The PDK used here is IHP SG13G2 with a modified .lib file: the timing, capacitance and power values were changed, while the .lef, .gds and wire RC files are unchanged. All results below are for the modified .lib, and differ from what the original PDK gives.

$ cat src/rtl/avg_threshold_monitor.sv
// avg_threshold_monitor
//   Hysteresis alarm detector with debounce, fed by the moving-average filter.
//   It also tracks the running peak max/min since the last clear and counts
//   alarm events.
//
//   Sample handshake: a sample is taken on a rising clk edge when
//   enable && din_valid. There is no back-pressure; every strobe is consumed.
//
// Ports
//   clk, rst_n   : clock, asynchronous active-low reset
//   enable       : block enable; when low, all state holds and pulses are 0
//   din_valid    : one-cycle sample strobe
//   din          : signed filtered sample
//   thr_high     : signed upper threshold (alarm raise, strict >)
//   thr_low      : signed lower threshold (alarm clear, strict <)
//   debounce     : consecutive qualifying samples required (0 acts as 1)
//   clear_peak   : restart peak tracking
//   alarm        : alarm level (ALARM or PEND_LOW)
//   alarm_rise   : one-cycle pulse on alarm 0->1
//   alarm_fall   : one-cycle pulse on alarm 1->0
//   peak_max     : signed maximum since the last clear
//   peak_min     : signed minimum since the last clear
//   peak_valid   : at least one sample taken since reset/clear
//   event_cnt    : saturating count of alarm rises
//   config_err   : registered thr_low > thr_high flag; freezes the FSM
//   dbg_state    : current FSM state (debug observation)
module avg_threshold_monitor #(
  parameter int DEB_W = 4,
  parameter int EVT_W = 8
) (
  input  logic                clk,
  input  logic                rst_n,
  input  logic                enable,
  input  logic                din_valid,
  input  logic signed [15:0]  din,
  input  logic signed [15:0]  thr_high,
  input  logic signed [15:0]  thr_low,
  input  logic [DEB_W-1:0]    debounce,
  input  logic                clear_peak,
  output logic                alarm,
  output logic                alarm_rise,
  output logic                alarm_fall,
  output logic signed [15:0]  peak_max,
  output logic signed [15:0]  peak_min,
  output logic                peak_valid,
  output logic [EVT_W-1:0]    event_cnt,
  output logic                config_err,
  output logic [1:0]          dbg_state
);

  typedef enum logic [1:0] {
    S_NORMAL    = 2'd0,
    S_PEND_HIGH = 2'd1,
    S_ALARM     = 2'd2,
    S_PEND_LOW  = 2'd3
  } state_e;

  localparam logic signed [15:0] PEAK_MAX_RST = 16'sh8000;
  localparam logic signed [15:0] PEAK_MIN_RST = 16'sh7FFF;

  state_e                    state_q, state_d;
  logic [DEB_W-1:0]          cnt_q, cnt_d;
  logic                      rise_q, rise_d;
  logic                      fall_q, fall_d;
  logic                      cfg_err_q;
  logic signed [15:0]        max_q, max_d;
  logic signed [15:0]        min_q, min_d;
  logic                      pvalid_q, pvalid_d;
  logic [EVT_W-1:0]          evt_q, evt_d;

  logic                      accept;
  logic                      advance;
  logic                      above;
  logic                      below;
  logic [DEB_W:0]            k_val;
  logic [DEB_W:0]            cnt_inc;
  logic                      k_is_one;
  logic                      run_done;

  assign accept   = enable & din_valid;
  // A misconfigured threshold pair freezes the detector but not peak tracking.
  assign advance  = accept & ~cfg_err_q;
  assign above    = (din > thr_high);
  assign below    = (din < thr_low);

  // One extra bit so counter+1 never wraps when compared against K.
  assign k_val    = (debounce == '0) ? (DEB_W+1)'(1) : {1'b0, debounce};
  assign cnt_inc  = {1'b0, cnt_q} + (DEB_W+1)'(1);
  assign k_is_one = (k_val == (DEB_W+1)'(1));
  // >= rather than == so a debounce lowered mid-run completes on the next
  // qualifying sample.
  assign run_done = (cnt_inc >= k_val);

  // Next-state logic for the hysteresis FSM.
  always_comb begin
    state_d = state_q;
    cnt_d   = cnt_q;
    rise_d  = 1'b0;
    fall_d  = 1'b0;
    if (advance) begin
      unique case (state_q)
        S_NORMAL: begin
          if (above) begin
            cnt_d = DEB_W'(1);
            if (k_is_one) begin
              state_d = S_ALARM;
              rise_d  = 1'b1;
            end else begin
              state_d = S_PEND_HIGH;
            end
          end
        end
        S_PEND_HIGH: begin
          if (above) begin
            if (run_done) begin
              state_d = S_ALARM;
              cnt_d   = '0;
              rise_d  = 1'b1;
            end else begin
              cnt_d = cnt_inc[DEB_W-1:0];
            end
          end else begin
            state_d = S_NORMAL;
            cnt_d   = '0;
          end
        end
        S_ALARM: begin
          if (below) begin
            cnt_d = DEB_W'(1);
            if (k_is_one) begin
              state_d = S_NORMAL;
              fall_d  = 1'b1;
            end else begin
              state_d = S_PEND_LOW;
            end
          end
        end
        S_PEND_LOW: begin
          if (below) begin
            if (run_done) begin
              state_d = S_NORMAL;
              cnt_d   = '0;
              fall_d  = 1'b1;
            end else begin
              cnt_d = cnt_inc[DEB_W-1:0];
            end
          end else begin
            state_d = S_ALARM;
            cnt_d   = '0;
          end
        end
        default: begin
          state_d = S_NORMAL;
          cnt_d   = '0;
        end
      endcase
    end
  end

  // Peak tracking and event counter next values.
  always_comb begin
    max_d    = max_q;
    min_d    = min_q;
    pvalid_d = pvalid_q;
    evt_d    = evt_q;
    if (accept) begin
      if (clear_peak) begin
        // Clear and sample together: tracking restarts at this sample.
        max_d = din;
        min_d = din;
      end else begin
        if (din > max_q) max_d = din;
        if (din < min_q) min_d = din;
      end
      pvalid_d = 1'b1;
    end else if (clear_peak) begin
      max_d    = PEAK_MAX_RST;
      min_d    = PEAK_MIN_RST;
      pvalid_d = 1'b0;
    end
    if (rise_d && (evt_q != '1)) begin
      evt_d = evt_q + EVT_W'(1);
    end
  end

  always_ff @(posedge clk or negedge rst_n) begin
    if (!rst_n) begin
      state_q   <= S_NORMAL;
      cnt_q     <= '0;
      rise_q    <= 1'b0;
      fall_q    <= 1'b0;
      cfg_err_q <= 1'b0;
      max_q     <= PEAK_MAX_RST;
      min_q     <= PEAK_MIN_RST;
      pvalid_q  <= 1'b0;
      evt_q     <= '0;
    end else if (enable) begin
      state_q   <= state_d;
      cnt_q     <= cnt_d;
      rise_q    <= rise_d;
      fall_q    <= fall_d;
      cfg_err_q <= (thr_low > thr_high);
      max_q     <= max_d;
      min_q     <= min_d;
      pvalid_q  <= pvalid_d;
      evt_q     <= evt_d;
    end else begin
      // Disabled: everything holds except the pulses, which drop.
      rise_q <= 1'b0;
      fall_q <= 1'b0;
    end
  end

  assign alarm      = (state_q == S_ALARM) || (state_q == S_PEND_LOW);
  assign alarm_rise = rise_q;
  assign alarm_fall = fall_q;
  assign peak_max   = max_q;
  assign peak_min   = min_q;
  assign peak_valid = pvalid_q;
  assign event_cnt  = evt_q;
  assign config_err = cfg_err_q;
  assign dbg_state  = state_q;

endmodule

$ cat config.mk
export PLATFORM = ihp-sg13g2
export DESIGN_NAME = avg_threshold_monitor
export DESIGN_NICKNAME = d
export VERILOG_FILES = /design/src/rtl/avg_threshold_monitor.sv
export SDC_FILE = /design/constraint.sdc
export NUM_CORES = 1
export LEC_CHECK = 0
export CELL_PAD_IN_SITES_DETAIL_PLACEMENT = 1
export CELL_PAD_IN_SITES_GLOBAL_PLACEMENT = 2
export CORE_UTILIZATION = 25
export DETAILED_ROUTE_END_ITERATION = 6
export DONT_BUFFER_PORTS = 1
export LIB_FILES = /design/modified/sg13g2_stdcell_typ_1p20V_25C.lib
export PLACE_DENSITY_LB_ADDON = 0.1
export SLEW_MARGIN = 30
export SYNTH_ARGS = -nofsm -noshare
export SYNTH_HDL_FRONTEND = slang
export SYNTH_SLANG_ARGS = --single-unit
$ cat constraint.sdc
create_clock -name clk -period 2.45 [get_ports clk]
set_clock_uncertainty 0.05 [all_clocks]
set_input_delay 0.245 -clock clk [delete_from_list [all_inputs] [get_ports clk]]
set_output_delay 0.245 -clock clk [all_outputs]
set_load 0.01 [all_outputs]
$ cat ihp-sg13g2_excerpts/config.mk
# Excerpt of ihp-sg13g2/config.mk
# The design's config.mk overrides what is set with ?=.
export DONT_USE_CELLS += \
sg13g2_lgcp_1 \
sg13g2_sighold \
sg13g2_slgcp_1 \
sg13g2_dfrbp_2
export MIN_ROUTING_LAYER    ?= Metal2
export MAX_ROUTING_LAYER    ?= Metal5
$ cat ihp-sg13g2_excerpts/tech.lef
# Excerpt of ihp-sg13g2/lef/sg13g2_tech.lef
LAYER Metal1
  TYPE ROUTING ;
  DIRECTION HORIZONTAL ;
  PITCH 0.42 ;
  WIDTH 0.16 ;
END Metal1
LAYER Metal2
  TYPE ROUTING ;
  DIRECTION VERTICAL ;
  PITCH 0.48 ;
  WIDTH 0.20 ;
END Metal2
LAYER Metal3
  TYPE ROUTING ;
  DIRECTION HORIZONTAL ;
  PITCH 0.42 ;
  WIDTH 0.20 ;
END Metal3
LAYER Metal4
  TYPE ROUTING ;
  DIRECTION VERTICAL ;
  PITCH 0.48 ;
  WIDTH 0.20 ;
END Metal4
LAYER Metal5
  TYPE ROUTING ;
  DIRECTION HORIZONTAL ;
  PITCH 0.42 ;
  WIDTH 0.20 ;
END Metal5
# Excerpt of ihp-sg13g2/lef/sg13g2_stdcell.lef
SITE CoreSite
  CLASS CORE ;
  SIZE 0.48 BY 3.78 ;
END CoreSite
$ cat ihp-sg13g2_excerpts/setRC.tcl
# Excerpt of ihp-sg13g2/setRC.tcl
# kohm/um and pF/um, for estimates until the routed wires are extracted.
set_layer_rc -layer Metal2 -resistance 2.53519E-03 -capacitance 1.69121E-04
set_layer_rc -layer Metal3 -resistance 1.54329E-03 -capacitance 1.82832E-04
set_layer_rc -layer Metal4 -resistance 6.31424E-04 -capacitance 1.66454E-04
set_layer_rc -layer Metal5 -resistance 6.84051E-04 -capacitance 8.57431E-05
set_wire_rc -signal -resistance 2.07259E-03 -capacitance 1.73072E-04
set_wire_rc -clock -resistance 2.48603E-03 -capacitance 1.44812E-04
$ cat ihp-sg13g2_excerpts/modified/cells.lib
/* Modified .lib (not the original IHP SG13G2 values) */
/* Excerpt of the modified library that the flow read. It holds, for a selection of cell families,
   the type with the most instances after synthesis (run 1). It also covers part of the worst setup
   path after layout (run 1). Delay tables are given for some arcs of that path, cut to the rows and
   columns near its slews and loads. Where several tables fit an arc's edges, the slowest sets its
   delay; tables that set no delay on this path are left out. Further tables are examples, with
   their first few index points only. Everything else is left out. */
/* /design/modified/sg13g2_stdcell_typ_1p20V_25C.lib (modified) */
library (sg13g2_stdcell_typ_1p20V_25C) {
  delay_model : table_lookup;
  capacitive_load_unit (1,pf);
  leakage_power_unit : "1pW";
  time_unit : "1ns";
  voltage_unit : "1V";
  input_threshold_pct_fall : 50;
  input_threshold_pct_rise : 50;
  nom_voltage : 1.2;
  output_threshold_pct_fall : 50;
  output_threshold_pct_rise : 50;
  slew_lower_threshold_pct_fall : 20;
  slew_lower_threshold_pct_rise : 20;
  slew_upper_threshold_pct_fall : 80;
  slew_upper_threshold_pct_rise : 80;
  power_lut_template (POWER_7x7ds1) {
    variable_1 : input_transition_time;
    variable_2 : total_output_net_capacitance;
  }
  lu_table_template (TIMING_DELAY_7x7ds1) {
    variable_1 : input_net_transition;
    variable_2 : total_output_net_capacitance;
  }
  power_lut_template (passive_POWER_7x1ds1) {
    variable_1 : input_transition_time;
  }
  cell (sg13g2_a21oi_1) {
    area : 9.072;
    cell_leakage_power : 44.646;
    pin (Y) {
      direction : "output";
      function : "!((A1*A2)+B1)";
    }
    pin (A1) {
      direction : "input";
      capacitance : 0.0030742;
    }
    pin (A2) {
      direction : "input";
      capacitance : 0.00311048;
    }
    pin (B1) {
      direction : "input";
      capacitance : 0.00293586;
    }
  }
  cell (sg13g2_a221oi_1) {
    area : 14.5152;
    pin (Y) {
      direction : "output";
      function : "!((A1*A2)+(B1*B2)+C1)";
      timing () {
        related_pin : "B1";
        timing_sense : negative_unate;
        timing_type : combinational;
        when : "(A1 * !A2 * B2 * !C1)";
        cell_fall (TIMING_DELAY_7x7ds1) {
          index_1 ("0.0966, 0.174, 0.3294");
          index_2 ("0.001, 0.0234");
          values ( \
            "0.0447964, 0.106063", \
            "0.0564397, 0.127728", \
            "0.0726572, 0.162241" \
          );
        }
      }
    }
    pin (A1) {
      direction : "input";
      capacitance : 0.00302588;
    }
    pin (A2) {
      direction : "input";
      capacitance : 0.00306252;
    }
    pin (B1) {
      direction : "input";
      capacitance : 0.00298302;
    }
    pin (B2) {
      direction : "input";
      capacitance : 0.003081;
    }
    pin (C1) {
      direction : "input";
      capacitance : 0.00291302;
    }
  }
  cell (sg13g2_and2_1) {
    area : 9.072;
    cell_leakage_power : 86.6943;
    pin (X) {
      direction : "output";
      function : "(A*B)";
      timing () {
        related_pin : "A";
        timing_sense : positive_unate;
        timing_type : combinational;
        cell_rise (TIMING_DELAY_7x7ds1) {
          index_1 ("0.0186, 0.0966");
          index_2 ("0.001, 0.0234, 0.039");
          values ( \
            "0.0411044, 0.0837508, 0.110847", \
            "0.0610621, 0.104312, 0.131361" \
          );
        }
      }
    }
    pin (A) {
      direction : "input";
      capacitance : 0.00315277;
    }
    pin (B) {
      direction : "input";
      capacitance : 0.00314479;
    }
  }
  cell (sg13g2_buf_1) {
    area : 7.2576;
    pin (X) {
      direction : "output";
      function : "A";
      timing () {
        related_pin : "A";
        timing_sense : positive_unate;
        timing_type : combinational;
        cell_fall (TIMING_DELAY_7x7ds1) {
          index_1 ("0.174, 0.3294, 0.6408");
          index_2 ("0.039, 0.0648");
          values ( \
            "0.176685, 0.227942", \
            "0.204301, 0.255616", \
            "0.24232, 0.293513" \
          );
        }
      }
    }
    pin (A) {
      direction : "input";
      capacitance : 0.00303294;
    }
  }
  cell (sg13g2_buf_8) {
    area : 23.5872;
    cell_leakage_power : 450.249;
    pin (X) {
      direction : "output";
      function : "A";
    }
    pin (A) {
      direction : "input";
      capacitance : 0.0114781;
    }
  }
  cell (sg13g2_dfrbpq_1) {
    area : 48.9888;
    cell_leakage_power : 352.256;
    pin (Q) {
      direction : "output";
      function : "IQ";
      timing () {
        related_pin : "CLK";
        timing_sense : non_unate;
        timing_type : rising_edge;
        cell_rise (TIMING_DELAY_7x7ds1) {
          index_1 ("0.0186, 0.0966");
          index_2 ("0.039, 0.0648, 0.108");
          values ( \
            "0.166869, 0.212147, 0.287459", \
            "0.190974, 0.236027, 0.311388" \
          );
        }
      }
    }
    pin (CLK) {
      direction : "input";
      capacitance : 0.00329592;
      internal_power () {
        rise_power (passive_POWER_7x1ds1) {
          index_1 ("0.0186, 0.0966");
          values ( \
            "0.00596527, 0.00575667" \
          );
        }
      }
    }
    pin (D) {
      direction : "input";
      capacitance : 0.00168935;
    }
    pin (RESET_B) {
      direction : "input";
      capacitance : 0.00605313;
    }
    ff (IQ,IQN) {
      clear : "RESET_B'";
      clocked_on : "CLK";
      next_state : "D";
    }
  }
  cell (sg13g2_inv_1) {
    area : 5.4432;
    cell_leakage_power : 32.1316;
    pin (Y) {
      direction : "output";
      function : "!(A)";
      timing () {
        related_pin : "A";
        timing_sense : negative_unate;
        timing_type : combinational;
        cell_rise (TIMING_DELAY_7x7ds1) {
          index_1 ("0.0186, 0.0966, 0.174");
          index_2 ("0.001, 0.0234");
          values ( \
            "0.0156292, 0.0645216", \
            "0.0302734, 0.096808", \
            "0.0375891, 0.122383" \
          );
        }
      }
    }
    pin (A) {
      direction : "input";
      capacitance : 0.00301082;
    }
  }
  cell (sg13g2_mux2_1) {
    area : 18.144;
    cell_leakage_power : 108.389;
    pin (X) {
      direction : "output";
      function : "(!S*A0)+(S*A1)";
      timing () {
        related_pin : "S";
        timing_sense : negative_unate;
        timing_type : combinational;
        when : "(A0 * !A1)";
        cell_rise (TIMING_DELAY_7x7ds1) {
          index_1 ("0.0966, 0.174");
          index_2 ("0.001, 0.0234, 0.039");
          values ( \
            "0.0908064, 0.133107, 0.159763", \
            "0.10344, 0.145725, 0.172332" \
          );
        }
      }
    }
    pin (A0) {
      direction : "input";
      capacitance : 0.00291958;
    }
    pin (A1) {
      direction : "input";
      capacitance : 0.00302884;
    }
    pin (S) {
      direction : "input";
      capacitance : 0.00530283;
    }
  }
  cell (sg13g2_nand2b_1) {
    area : 9.072;
    cell_leakage_power : 59.1643;
    pin (Y) {
      direction : "output";
      function : "!(!A_N*B)";
      internal_power () {
        related_pin : "B";
        rise_power (POWER_7x7ds1) {
          index_1 ("0.0186, 0.0966");
          index_2 ("0.001, 0.0234");
          values ( \
            "0.00110002, 0.00118246", \
            "0.00102213, 0.00111144" \
          );
        }
      }
    }
    pin (A_N) {
      direction : "input";
      capacitance : 0.00262335;
    }
    pin (B) {
      direction : "input";
      capacitance : 0.00353968;
    }
  }
  cell (sg13g2_nand3_1) {
    area : 9.072;
    pin (Y) {
      direction : "output";
      function : "!(A*B*C)";
      timing () {
        related_pin : "B";
        timing_sense : negative_unate;
        timing_type : combinational;
        cell_rise (TIMING_DELAY_7x7ds1) {
          index_1 ("0.0186, 0.0966");
          index_2 ("0.001, 0.0234, 0.039");
          values ( \
            "0.0221529, 0.0698215, 0.102316", \
            "0.0427852, 0.102317, 0.13569" \
          );
        }
      }
    }
    pin (A) {
      direction : "input";
      capacitance : 0.00336933;
    }
    pin (B) {
      direction : "input";
      capacitance : 0.0035211;
    }
    pin (C) {
      direction : "input";
      capacitance : 0.00348563;
    }
  }
  cell (sg13g2_nor2_1) {
    area : 7.2576;
    cell_leakage_power : 39.8033;
    pin (Y) {
      direction : "output";
      function : "!(A+B)";
    }
    pin (A) {
      direction : "input";
      capacitance : 0.0040137;
    }
    pin (B) {
      direction : "input";
      capacitance : 0.00385316;
    }
  }
  cell (sg13g2_nor4_1) {
    area : 10.8864;
    pin (Y) {
      direction : "output";
      function : "!(A+B+C+D)";
      timing () {
        related_pin : "A";
        timing_sense : negative_unate;
        timing_type : combinational;
        cell_rise (TIMING_DELAY_7x7ds1) {
          index_1 ("0.0186, 0.0966");
          index_2 ("0.001, 0.0234, 0.039");
          values ( \
            "0.0984895, 0.325212, 0.481074", \
            "0.119987, 0.347372, 0.503629" \
          );
        }
      }
    }
    pin (A) {
      direction : "input";
      capacitance : 0.00394251;
    }
    pin (B) {
      direction : "input";
      capacitance : 0.00396396;
    }
    pin (C) {
      direction : "input";
      capacitance : 0.00392348;
    }
    pin (D) {
      direction : "input";
      capacitance : 0.00373902;
    }
  }
  cell (sg13g2_o21ai_1) {
    area : 9.072;
    cell_leakage_power : 91.1808;
    pin (Y) {
      direction : "output";
      function : "!((A1+A2)*B1)";
      timing () {
        related_pin : "A1";
        timing_sense : negative_unate;
        timing_type : combinational;
        cell_rise (TIMING_DELAY_7x7ds1) {
          index_1 ("0.0186, 0.0966");
          index_2 ("0.001, 0.0234, 0.039");
          values ( \
            "0.0394365, 0.13194, 0.195281", \
            "0.0562555, 0.151059, 0.214566" \
          );
        }
      }
      internal_power () {
        related_pin : "B1";
        rise_power (POWER_7x7ds1) {
          index_1 ("0.0186, 0.0966");
          index_2 ("0.001, 0.0234");
          values ( \
            "0.00132913, 0.00173218", \
            "0.00120876, 0.00154695" \
          );
        }
      }
    }
    pin (A1) {
      direction : "input";
      capacitance : 0.00458531;
    }
    pin (A2) {
      direction : "input";
      capacitance : 0.00454322;
    }
    pin (B1) {
      direction : "input";
      capacitance : 0.0043651;
    }
  }
  cell (sg13g2_or4_1) {
    area : 14.5152;
    cell_leakage_power : 100.528;
    pin (X) {
      direction : "output";
      function : "(A+B+C+D)";
      timing () {
        related_pin : "A";
        timing_sense : positive_unate;
        timing_type : combinational;
        cell_rise (TIMING_DELAY_7x7ds1) {
          index_1 ("0.0186, 0.0966, 0.174");
          index_2 ("0.001, 0.0234, 0.039");
          values ( \
            "0.0452585, 0.091918, 0.121522", \
            "0.0741221, 0.120679, 0.150293", \
            "0.0940673, 0.141452, 0.170958" \
          );
        }
      }
    }
    pin (A) {
      direction : "input";
      capacitance : 0.00310542;
    }
    pin (B) {
      direction : "input";
      capacitance : 0.00299658;
    }
    pin (C) {
      direction : "input";
      capacitance : 0.00295727;
    }
    pin (D) {
      direction : "input";
      capacitance : 0.00285875;
    }
  }
  cell (sg13g2_xnor2_1) {
    area : 14.5152;
    cell_leakage_power : 77.9068;
    pin (Y) {
      direction : "output";
      function : "!(A^B)";
      timing () {
        related_pin : "B";
        timing_sense : positive_unate;
        timing_type : combinational;
        when : "A";
        cell_rise (TIMING_DELAY_7x7ds1) {
          index_1 ("0.0966, 0.174, 0.3294");
          index_2 ("0.001, 0.0234");
          values ( \
            "0.100331, 0.168662", \
            "0.121679, 0.190904", \
            "0.151833, 0.223555" \
          );
        }
      }
    }
    pin (A) {
      direction : "input";
      capacitance : 0.00758942;
    }
    pin (B) {
      direction : "input";
      capacitance : 0.00686922;
    }
  }
}
# results with the modified .lib
After elaboration in Yosys (flattened, before gate mapping):

Cells that the tools add are included.

* input bits: 57
* flip-flop bits (word level): 50
* word-level logic and storage cells: 80

* $add $sub $neg: 2
* equal/unequal tests: 9
* magnitude comparators: 6
* bitwise gates (word level): 3
* reduce and logical (&&, ||, !) cells: 13
* muxes and demuxes: 38

Operators with widths (count)
* $mux W16: 8
* $gt A16 B16 Y1: 3
* $lt A16 B16 Y1: 2
* $mux W4: 6
* $mux W2: 8
* $pmux W4 S4: 1
* $mux W1: 12
* $add A8 B1 Y8 const B: 1
* $ne A8 B8 Y1 const B: 1
* $pmux W2 S4: 1
* $ne A3 B3 Y1 const B: 2
* $reduce_and A3 Y1: 2
* $reduce_and A6 Y1: 1
* $reduce_bool A2 Y1: 3
* $add A4 B1 Y5 const B: 1
* $ge A5 B4 Y1: 1
* $eq A2 B2 Y1 const B: 2
* $eq A4 B1 Y1 const B: 1
* $logic_not A4 Y1: 1
* $ne A2 B2 Y1 const B: 2
* $pmux W1 S2: 2
* $reduce_and A2 Y1: 2
* $reduce_and A4 Y1: 1
* $and A1 B1 Y1: 2
* other kinds (5): 5

Depth between registers and ports, before layout:

Gate-level depths: netlist (run 1).

* depth after elaboration: 9
* depth in mapped cells: 11

Least setup slack after synthesis (run 1):

OpenSTA, ideal clock, no wires.

* kind: input -> register
* start point: in din[15]
* end point: reg max_q[10], in the netlist peak_max[10]
* data required time: 2.328 ns
* arrival time: 1.162 ns
* stages: 11
* setup slack: 1.166 ns
* cell sequence: buf_2 -> xor2_1 -> nand4_1 -> nor4_1 -> a221oi_1 -> nand3_1 -> a21o_1 -> nand3_1 -> buf_4 -> buf_2 -> mux2_1

* longest elaborated chain between the ends: 3

Ends and longest elaborated chain
* start, declared: RTL line 35 `input logic signed [15:0] din,`
* $gt A16 B16 Y1: RTL line 172 `if (din > max_q) max_d = din;`
* $reduce_bool A2 Y1 (no source line)
* $reduce_and A3 Y1 (no source line)
* end signal, assigned: RTL line 203 `max_q <= max_d;`
* end, declared: RTL line 66 `logic signed [15:0] max_q, max_d;`

No other way between the ends.
A chain may end at the register's enable or synchronous reset.

Worst setup path after layout (run 1):

* start point: reg max_q[12], in the netlist peak_max[12]
* end point: reg max_q[14], in the netlist peak_max[14]

* longest elaborated chain between the ends: 3

Ends and longest elaborated chain (RTL line)
* $gt A16 B16 Y1: 172
* $reduce_bool A2 Y1 (no source line)
* $reduce_and A3 Y1 (no source line)

No other way between the ends.

Cells and area after synthesis (run 1), for the excerpt's cell types:

Cells by type
* o21ai_1: count 61, area 553.4 sq um
* nand2b_1: count 57, area 517.1 sq um
* inv_1: count 52, area 283.0 sq um
* dfrbpq_1: count 50, area 2449.4 sq um
* nor2_1: count 42, area 304.8 sq um
* a21oi_1: count 31, area 281.2 sq um
* nand3_1: count 23, area 208.7 sq um
* xnor2_1: count 22, area 319.3 sq um
* mux2_1: count 18, area 326.6 sq um
* a221oi_1: count 18, area 261.3 sq um
* buf_8: count 10, area 235.9 sq um
* and2_1: count 8, area 72.6 sq um
* nor4_1: count 7, area 76.2 sq um
* or4_1: count 4, area 58.1 sq um
* buf_1: count 4, area 29.0 sq um
* types not in the excerpt (21): count 156, area 1639.8 sq um
* all cells: count 563, area 7616.5 sq um

Slew, load and delay along the final worst setup path (run 1):

Loads are pin plus wire capacitance. Wire resistance can move a delay away from a plain table lookup.

* kind: register -> register
* launch clock arrival: 0.1738 ns

Arcs
* dfrbpq_1: timing arc CLK -> Q, transitions rise -> rise, input wire delay 0.0000 ns, input slew 0.0306 ns, load 0.0397 pF, cell delay 0.1714 ns, arrival at the output 0.3452 ns
* xnor2_1: timing arc B -> Y, transitions rise -> rise, input wire delay 0.0003 ns, input slew 0.1045 ns, load 0.0040 pF, cell delay 0.1116 ns, arrival at the output 0.4570 ns
* nand3_1: timing arc C -> Y, transitions rise -> fall, input wire delay 0.0000 ns, input slew 0.0749 ns, load 0.0091 pF, cell delay 0.0945 ns, arrival at the output 0.5515 ns
* nor4_1: timing arc A -> Y, transitions fall -> rise, input wire delay 0.0001 ns, input slew 0.0730 ns, load 0.0123 pF, cell delay 0.2276 ns, arrival at the output 0.7792 ns
* a221oi_1: timing arc B1 -> Y, transitions rise -> fall, input wire delay 0.0002 ns, input slew 0.2184 ns, load 0.0094 pF, cell delay 0.0897 ns, arrival at the output 0.8691 ns
* nand3_1: timing arc B -> Y, transitions fall -> rise, input wire delay 0.0000 ns, input slew 0.0704 ns, load 0.0042 pF, cell delay 0.0438 ns, arrival at the output 0.9129 ns
* a21o_1: timing arc B1 -> X, transitions rise -> rise, input wire delay 0.0000 ns, input slew 0.0324 ns, load 0.0062 pF, cell delay 0.0432 ns, arrival at the output 0.9561 ns
* nand3_1: timing arc B -> Y, transitions rise -> fall, input wire delay 0.0001 ns, input slew 0.0235 ns, load 0.0317 pF, cell delay 0.1801 ns, arrival at the output 1.1363 ns
* buf_1: timing arc A -> X, transitions fall -> fall, input wire delay 0.0001 ns, input slew 0.2063 ns, load 0.0534 pF, cell delay 0.2101 ns, arrival at the output 1.3465 ns
* mux2_1: timing arc S -> X, transitions fall -> rise, input wire delay 0.0015 ns, input slew 0.1517 ns, load 0.0050 pF, cell delay 0.1074 ns, arrival at the output 1.4554 ns

* arrival time: 1.4554 ns
* data required time: 2.5029 ns
* setup slack: 1.0475 ns

# results with the modified .lib
==> results_dict.tcl, run 1 <==
set metrics [dict create \
    syn_to_final_growth_pct -1.60 \
    critPathBufInv 1 \
    hold_path.class "in -> reg" \
    ys.flop_type "dfrbpq_1" \
    synthDistinctLibCells 36 \
    yosysSeqAreaShare 0.322 \
    avgViaCountPerCell 6.79 \
    max_stage_delay_ns 0.23 \
    synth_area_per_cell_um2 13.5 \
    clock_sinks 50 \
    rsz0062_at_grt "no" \
    slew_violations 0 \
    die_h_um 210 \
    syn_nets 620 \
    worstPathArrival_ns 1.46 \
    layout_common_cells "o21ai_1, nand2b_1, inv_1" \
    clk_latency_ns 0.18 \
    reg2reg_depth 9 \
    initialDrtViolationCount 96 \
    powerDensity_mw_per_mm2 235 \
    cts_resized 0 \
    nFillCells 2253 \
    initial_core_util 0.257 \
    finalHoldViolCount 0 \
    setup_viol 0 \
    grt_pass1_vias 4174 \
    drcViolationCount 0 \
    cap_violations 0 \
    drv_fanout 0 \
    grt_usage 0.0671 \
    cts_root_buf "buf_8" \
    antenna_found_initial 0 \
    period_needed_ns 1.40 \
    grt_max_degree 51 \
    setup_tns_ns 0 \
    pwr-share-clk 0.310 \
    crit_chain "xnor2_1 -> nand3_1 -> nor4_1 -> a221oi_1 -> nand3_1 -> a21o_1 -> nand3_1 -> buf_1 -> mux2_1" \
    worst_pin_slew_ns 0.376 \
    nWellTaps 0 \
    fin_crit_sh 0.572 \
    drt_first_pass_iters 4 \
    power_switching_uw 674 \
    final_common_cell "o21ai_1" \
    clk_pin_slew_ns 0.03 \
    gp_congestion 0.520 \
    placeableCoreArea_mm2 0.0296 \
    wl_per_cell_um 39.2 \
    htree_levels 3 \
    regToRegStartpoint "peak_max[12]" \
    layout-drive-gt1-share 0.0447 \
    grt.metal2_usage 0.151 \
    cpMaxStageDelayCell "nor4_1" \
    cp-startpoint "peak_max[12]" \
    ys_ff_latch 50 \
    final_util 0.253 \
    multiInputGateArea_mm2 0.00442 \
    ant_nets 0 \
    yosys_warnings 1 \
    fmax_ghz 0.713 \
    switching_share 0.383 \
    min_path_cells 1 \
    relSlewSlack 0.850 \
    run_status "finished clean" \
    cp-start-kind "flop" \
    die_w_um 210 \
    grt_pass1_wl_mm 32.4 \
    clock_path_buffers 2 \
    cp-end-kind "flop" \
    wl_metal2_mm 10.9 \
    diodes 0 \
    std_cell_rows 45 \
    die_area_mm2 0.0439 \
    regArea_mm2 0.00245 \
    hp-start "din[12]" \
    p_total_mw 1.76 \
    combPwrFrac 0.232 \
    cts_tree "built" \
    dp_hpwl_mm 17.6 \
    grt_busiest_layer "Metal2" \
    required_ns 2.50 \
    syn_inst 563 \
    cpMostUsedCell "nand3_1" \
    criticalPathCategory "reg -> reg" \
    cts_buffers 9 \
    stdcell_count 559 \
    critPathTopFamily "simple AND/OR/NAND/NOR gates" \
    leakage_nw 936 \
    gr-total-overflow 0 \
    wl_metal4_um 51 \
    grtUsagemetal3 0.120 \
    cellInternalPower_mw 1.09 \
    wirelength_mm 21.9 \
    port_buffers 0 \
    crit_cells 9 \
    ioPinCount 104 \
    wl_metal3_mm 11.0 \
    syn_area_mm2 0.00762 \
    whs_ns 0.0676 \
    dp_cells 544 \
    grt_use_metal4 0 \
    ir_drop_mv 1.47 \
    cts_hold_buf 0 \
    nNetsFinal 612 \
    path_max_fanout 7 \
    pwr-share-seq 0.458 \
    num_vias 3797 \
    cts_setup_buffers 0 \
]
[layout make-up]
cell class / count / area share
timing repair buffer: 8 / 0.00775
sequential: 50 / 0.327
clock buffer: 15 / 0.0356
multi-input combinational: 431 / 0.589
inverter: 55 / 0.0407
[per-layer routing]
| metal | share of wire | vias up |
|---|---|---|
| Metal1 | - | 1952 |
| Metal2 | 0.50 | 1836 |
| Metal3 | 0.50 | 9 |
| Metal4 | 0.0023 | 0 |
| Metal5 | 0 | - |
[worst reg2reg max path, stage by stage, from the launching register on]
cell	delay (ns)
dfrbpq_1	0.17
xnor2_1	0.11
nand3_1	0.09
nor4_1	0.23
a221oi_1	0.09
nand3_1	0.04
a21o_1	0.04
nand3_1	0.18
buf_1	0.21
mux2_1	0.11
[flip-flops by register name (all words and copies together), names as in the netlist]
register	cells
peak_max	16
event_cnt	8
peak_min	16
peak_valid	1
alarm_fall	1
config_err	1
alarm_rise	1
cnt_q	4
dbg_state	2
[final timing paths]
kind                                endpoint  slack (ns)
min in group asynchronous       peak_min[14]        0.09
worst min-delay path            peak_min[12]        0.07
max in group asynchronous       event_cnt[6]        2.23
worst min register to register   peak_min[3]        0.15
worst max-delay path            peak_max[14]        1.05
worst max register to register  peak_max[14]        1.05
[logic make-up after synthesis]
| family | synth area share |
|---|---|
| AOI/OAI and AO/OA | 0.175 |
| muxes | 0.0429 |
| DFF | 0.322 |
| xor gates and xnor gates | 0.0667 |
| and+or+nand+nor | 0.295 |
| buffers and inverters | 0.0986 |
[power by group through the flow]
stage	logic (mW)	clock network [mW]	registers, mW
6_report	0.408	0.545	0.806
5_1_grt	0.462	0.598	0.827
4_1_cts	0.414	0.569	0.814
3_5_place_dp	0.412	0	0.819
3_3_place_gp	0.411	0	0.817
2_1_floorplan	0.395	0	0.763
[synthesized netlist by cell type (2+ instances only)]
library cell	number	area, um2
o21ai_1	61	553
nand2b_1	57	517
inv_1	52	283
dfrbpq_1	50	2450
nor2_1	42	305
nor2b_1	36	327
nand2_1	35	254
a21oi_1	31	281
nand3_1	23	209
xnor2_1	22	319
a221oi_1	18	261
mux2_1	18	327
nand4_1	15	163
xor2_1	13	189
a22oi_1	10	108
buf_8	10	236
a21o_1	9	114
and2_1	8	72.6
buf_2	7	63.5
nor3_1	7	63.5
nor4_1	7	76.2
buf_4	5	72.6
buf_1	4	29.0
or4_1	4	58.1
and3_1	3	38.1
inv_2	3	21.8
and4_1	2	29.0
nand3b_1	2	25.4
nor4_2	2	43.5
[stage by stage]
step           setup slack (ns)  instance area, um2
2_1_floorplan              1.17                7620
3_3_place_gp              0.958                7230
3_5_place_dp              0.961                7230
4_1_cts                    1.02                7500
5_1_grt                   0.934                7500
6_report                   1.05                7500
Power figures use the tool's default switching activity.
==> run 2: changes to the inputs <==
Clock period 2.45 ns to 1.3 ns, I/O delays scaled along.
# results with the modified .lib
==> run 2 against run 1 <==
  * The run now ends with negative hold slack unresolved
  * Sequential power increased by 82%
  * Register-to-register slack got worse by 0.96 ns
  * Design area increased by 8.0%
  * Final cell count increased by 8.2%
  * Count of clock-buffer cells in the layout unchanged
  * Combinational power increased by 130%
  * Routed wire length increased by 6.9%
  * Die area unchanged
  * Global-route usage increased by 0.38 points
  * Critical path type unchanged
  * Critical endpoint is now event_cnt[3]
==> results_dict.tcl, run 2 (synthesized netlist as in run 1, its figures left out) <==
set metrics [dict create \
    run_status "complete, but fails checks" \
    violations "negative hold slack" \
    die_area_mm2 0.0439 \
    period_needed_ns 1.21 \
    die_w_um 210 \
    placeableCoreArea_mm2 0.0296 \
    syn_to_final_growth_pct 6.26 \
    port_buffers 0 \
    grt_usage 0.0709 \
    cap_violations 0 \
    cp-end-kind "flop" \
    nNetsFinal 658 \
    htree_levels 3 \
    clk_latency_ns 0.18 \
    ioPinCount 104 \
    switching_share 0.390 \
    clock_path_buffers 2 \
    whs_ns -0.0303 \
    cts_tree "built" \
    slew_violations 0 \
    std_cell_rows 45 \
    fmax_ghz 0.828 \
    nFillCells 2240 \
    dp_hpwl_mm 17.8 \
    p_total_mw 3.45 \
    gp_congestion 0.510 \
    finalHoldViolCount 13 \
    clk_pin_slew_ns 0.03 \
    power_switching_mw 1.35 \
    worst_pin_slew_ns 0.279 \
    rsz0062_at_grt "no" \
    relSlewSlack 0.889 \
    diodes 0 \
    final_common_cell "o21ai_1" \
    wirelength_mm 23.4 \
    pwr-share-clk 0.306 \
    grt_pass1_vias 4369 \
    drv_fanout 0 \
    layout_common_cells "o21ai_1, nand2b_1, inv_1" \
    worstPathArrival_ns 1.26 \
    criticalPathCategory "reg -> reg" \
    initialDrtViolationCount 177 \
    nWellTaps 0 \
    cellInternalPower_mw 2.10 \
    pwr-share-seq 0.426 \
    clock_sinks 50 \
    initial_core_util 0.257 \
    cp-start-kind "flop" \
    grt_max_degree 18 \
    fin_crit_sh 0.930 \
    cts_root_buf "buf_8" \
    wl_per_cell_um 38.7 \
    combPwrFrac 0.268 \
    avgViaCountPerCell 6.58 \
    drcViolationCount 0 \
    path_max_fanout 8 \
    drt_first_pass_iters 4 \
    hold_path.class "in -> async" \
    leakage_nw 914 \
    antenna_found_initial 0 \
    required_ns 1.35 \
    num_vias 3980 \
    gr-total-overflow 0 \
    die_h_um 210 \
    setup_viol 0 \
    cts_buffers 9 \
    setup_slack_ns 0.0916 \
    ant_nets 0 \
    place_ws_ns -0.00689 \
    grt_pass1_wl_mm 33.8 \
    layout-drive-gt1-share 0.0529 \
    ir_drop_mv 3.92 \
    powerDensity_mw_per_mm2 426 \
]
run 2: through the flow:
stage	TNS (ns)	hold slack (ns)	area, um2	cells	utilization
finish	0	-0.0303	8090	605	0.273
detailed placement	-0.0227	0.134	7370	560	0.249
global route	0	0.00274	8090	605	0.273
floorplan	0	0.127	7620	563	-
CTS	0	0.00202	8030	598	0.271
global placement	-0.00665	0.132	7370	560	0.249
run 2: layout make-up:
type                            count  area, um2  area share
Clock buffer                       15        267      0.0330
Sequential cell                    50       2450       0.303
Timing Repair Buffer               54        635      0.0785
Multi-Input combinational cell    431       4440       0.548
Inverter                           55        305      0.0377
run 2: repair_timing:
| item | in CTS | in global routing |
|---|---|---|
| hold buffers | 23 | 0 |
| gates resized for setup | 1 | 2 |
| setup buffers | 0 | 2 |
| setup endpoints to repair | 7 | 15 |
| endpoints found under the hold margin | 31 | 0 |
| gates cloned | 0 | 0 |
| pin swaps | 0 | 3 |
run 2: critical path, cell delays in order, from the launching register on:
cell and delay (ns):
dfrbpq_1 0.17, nor2b_2 0.14, o21ai_1 0.04, a21o_1 0.07
a221oi_1 0.12, o21ai_1 0.07, nor4_2 0.17, buf_8 0.11
nand4_1 0.10, xnor2_1 0.11
run 2: final timing paths:
path | from | to | slack (ns) | cells after the start
worst min-delay path | rst_n | alarm_fall | -0.03 | 0
worst min register to register | peak_min[10] | peak_min[10] | 0.15 | 2
max in group asynchronous | rst_n | peak_max[2] | 0.15 | 4
min in group clk | enable | peak_valid | 0.02 | 2
worst max-delay path | cnt_q[0] | event_cnt[3] | 0.09 | 9
worst max register to register | cnt_q[0] | event_cnt[3] | 0.09 | 9
run 2: per-layer routing:
layer   vias up  track usage  part of all wire  wire (um)
Metal5        -            0                 0          0
Metal4        0            0            0.0051        120
Metal3       18        0.123              0.49      11400
Metal2     1910        0.165              0.51      11900
Metal1     2052            -                 -          -
run 2: power groups by stage:
stage               Combinational (mW)  Sequential, mW  Clock [mW]
finish                           0.925            1.47        1.05
global route                      1.05            1.50        1.15
CTS                              0.934            1.48        1.08
detailed placement               0.856            1.49           0
global placement                 0.855            1.48           0
floorplan                        0.745            1.44           0
==> run 3: changes to the inputs <==
Settings changed: PLACE_DENSITY from default to 0.56, PLACE_DENSITY_LB_ADDON 0.1 to default.
# results with the modified .lib
==> run 3 against run 2 <==
  * The flow still finishes with violations (negative hold slack)
  * Count of clock-buffer cells in the layout is the same
  * Sequential share of layout area grew 0.64 points
  * Final cell count shrank 2.5%
  * Die area is the same
  * First-iteration DRC count shrank 7.3%
  * Worst setup slack gained 0.0035 ns
  * Via count grew 0.18%
  * Total power shrank 1.6%
  * Register-to-register slack is essentially flat
  * Design area shrank 2.0%
  * Critical path depth is the same
  * Utilization shrank 0.54 points
  * Largest power group unchanged
==> results_dict.tcl, run 3 (synthesized netlist as in run 1, its figures left out) <==
set metrics [dict create \
    cpMaxStageDelayCell "nor4_1" \
    layout-drive-gt1-share 0.0559 \
    leakage_nw 919 \
    cp-start-kind "flop" \
    required_ns 1.35 \
    antenna_found_initial 0 \
    dp_hpwl_mm 17.9 \
    htree_levels 3 \
    setup_tns_ns 0 \
    rsz0062_at_grt "no" \
    slew_violations 0 \
    syn_to_final_growth_pct 4.14 \
    clock_path_buffers 2 \
    hold_path.class "in -> async" \
    grt.metal2_usage 0.171 \
    setup_viol 0 \
    worst_pin_slew_ns 0.257 \
    ir_drop_mv 6.22 \
    powerDensity_mw_per_mm2 428 \
    grt_busiest_layer "Metal2" \
    nFillCells 2238 \
    avgViaCountPerCell 6.76 \
    cp-end-kind "flop" \
    num_vias 3987 \
    cts_tree "built" \
    layout_common_cells "o21ai_1, nand2b_1, inv_1" \
    ant_nets 0 \
    die_w_um 210 \
    worstPathArrival_ns 1.26 \
    period_needed_ns 1.20 \
    initial_core_util 0.257 \
    placeableCoreArea_mm2 0.0296 \
    grtUsagemetal3 0.117 \
    cpMostUsedCell "nand3_1" \
    gr-total-overflow 0 \
    drt_first_pass_iters 4 \
    ioPinCount 104 \
    final_common_cell "o21ai_1" \
    clk_pin_slew_ns 0.04 \
    cap_violations 0 \
    port_buffers 0 \
    gp_congestion 0.522 \
    wirelength_mm 22.9 \
    drcViolationCount 0 \
    violations "negative hold slack" \
    grt_use_metal4 0 \
    run_status "complete, but fails checks" \
    grt_usage 0.0707 \
    r2r_slack_ns 0.1 \
    clock_sinks 50 \
    regToRegStartpoint "peak_max[11]" \
    criticalPathCategory "reg -> reg" \
    wl_per_cell_um 38.9 \
    grt_pass1_vias 4303 \
    fin_crit_sh 0.927 \
    nWellTaps 0 \
    clk_latency_ns 0.18 \
    cts_buffers 9 \
    finalHoldViolCount 46 \
    std_cell_rows 45 \
    crit_chain "nand2b_1 -> nand3_1 -> nor4_1 -> a221oi_1 -> nand3_1 -> a21o_1 -> nand3_1 -> buf_2 -> mux2_1" \
    grt_max_degree 49 \
    die_h_um 210 \
    r2r_end "peak_max[9]" \
    initialDrtViolationCount 164 \
    drv_fanout 0 \
    cts_root_buf "buf_8" \
    max_stage_delay_ns 0.23 \
    fmax_ghz 0.830 \
    path_max_fanout 8 \
    diodes 0 \
    grt_pass1_wl_mm 34.5 \
    nNetsFinal 643 \
    p_total_mw 3.40 \
    die_area_mm2 0.0439 \
    relSlewSlack 0.898 \
    whs_ns -0.0239 \
    reg2reg_depth 9 \
]
## run 3: where the power goes
group / internal [mW] / switching, mW
Clock: 0.504 / 0.521
Sequential: 1.28 / 0.197
Combinational: 0.304 / 0.585
## run 3: how the worst max path moves through the flow
stage	from	to	slack (ns)	cells past startpoint
finish	peak_max[11]	peak_max[9]	0.1	9
global route	peak_max[11]	peak_max[9]	0.003	9
floorplan	din[15]	peak_max[10]	0.13	11
detailed placement	cnt_q[0]	event_cnt[3]	0.03	9
global placement	cnt_q[0]	event_cnt[3]	0.04	9
CTS	cnt_q[0]	event_cnt[3]	0.01	9
## run 3: layer usage
metal	vias up	wire, um
Metal1	2020	-
Metal4	2	148
Metal2	1937	12000
Metal5	-	22
Metal3	28	10800
## run 3: per-stage QoR
step                 util  area [um2]  setup slack, ns  hold WS, ns  instances
global route        0.268        7930          0.00278      0.00411        590
detailed placement  0.247        7310           0.0260        0.135        553
finish              0.268        7930           0.0951      -0.0239        590
global placement    0.247        7310           0.0434        0.133        553
CTS                 0.267        7900           0.0119      0.00188        588
floorplan               -        7620            0.131        0.127        563
## run 3: cell type report
class	instances	area (um2)	area share
multi-input cells	431	4430	0.559
flip-flops and latches	50	2450	0.309
repair buffers	39	479	0.0604
inverters	55	305	0.0384
clock buffers	15	267	0.0336
## run 3: repair_timing
| item | 4_1_cts | 5_1_grt |
|---|---|---|
| gates resized for setup | 0 | 4 |
| setup buffers | 0 | 2 |
| hold buffers | 20 | 0 |
| setup endpoints to repair | 0 | 22 |
| endpoints found under the hold margin | 19 | 0 |
## run 3: critical path, delay by kind of cell (launching register included)
family / cells / cell delay [ns]
flops: 1 / 0.16
simple gates: 5 / 0.51
compound gates: 2 / 0.14
buf+inv: 1 / 0.15
mux: 1 / 0.10
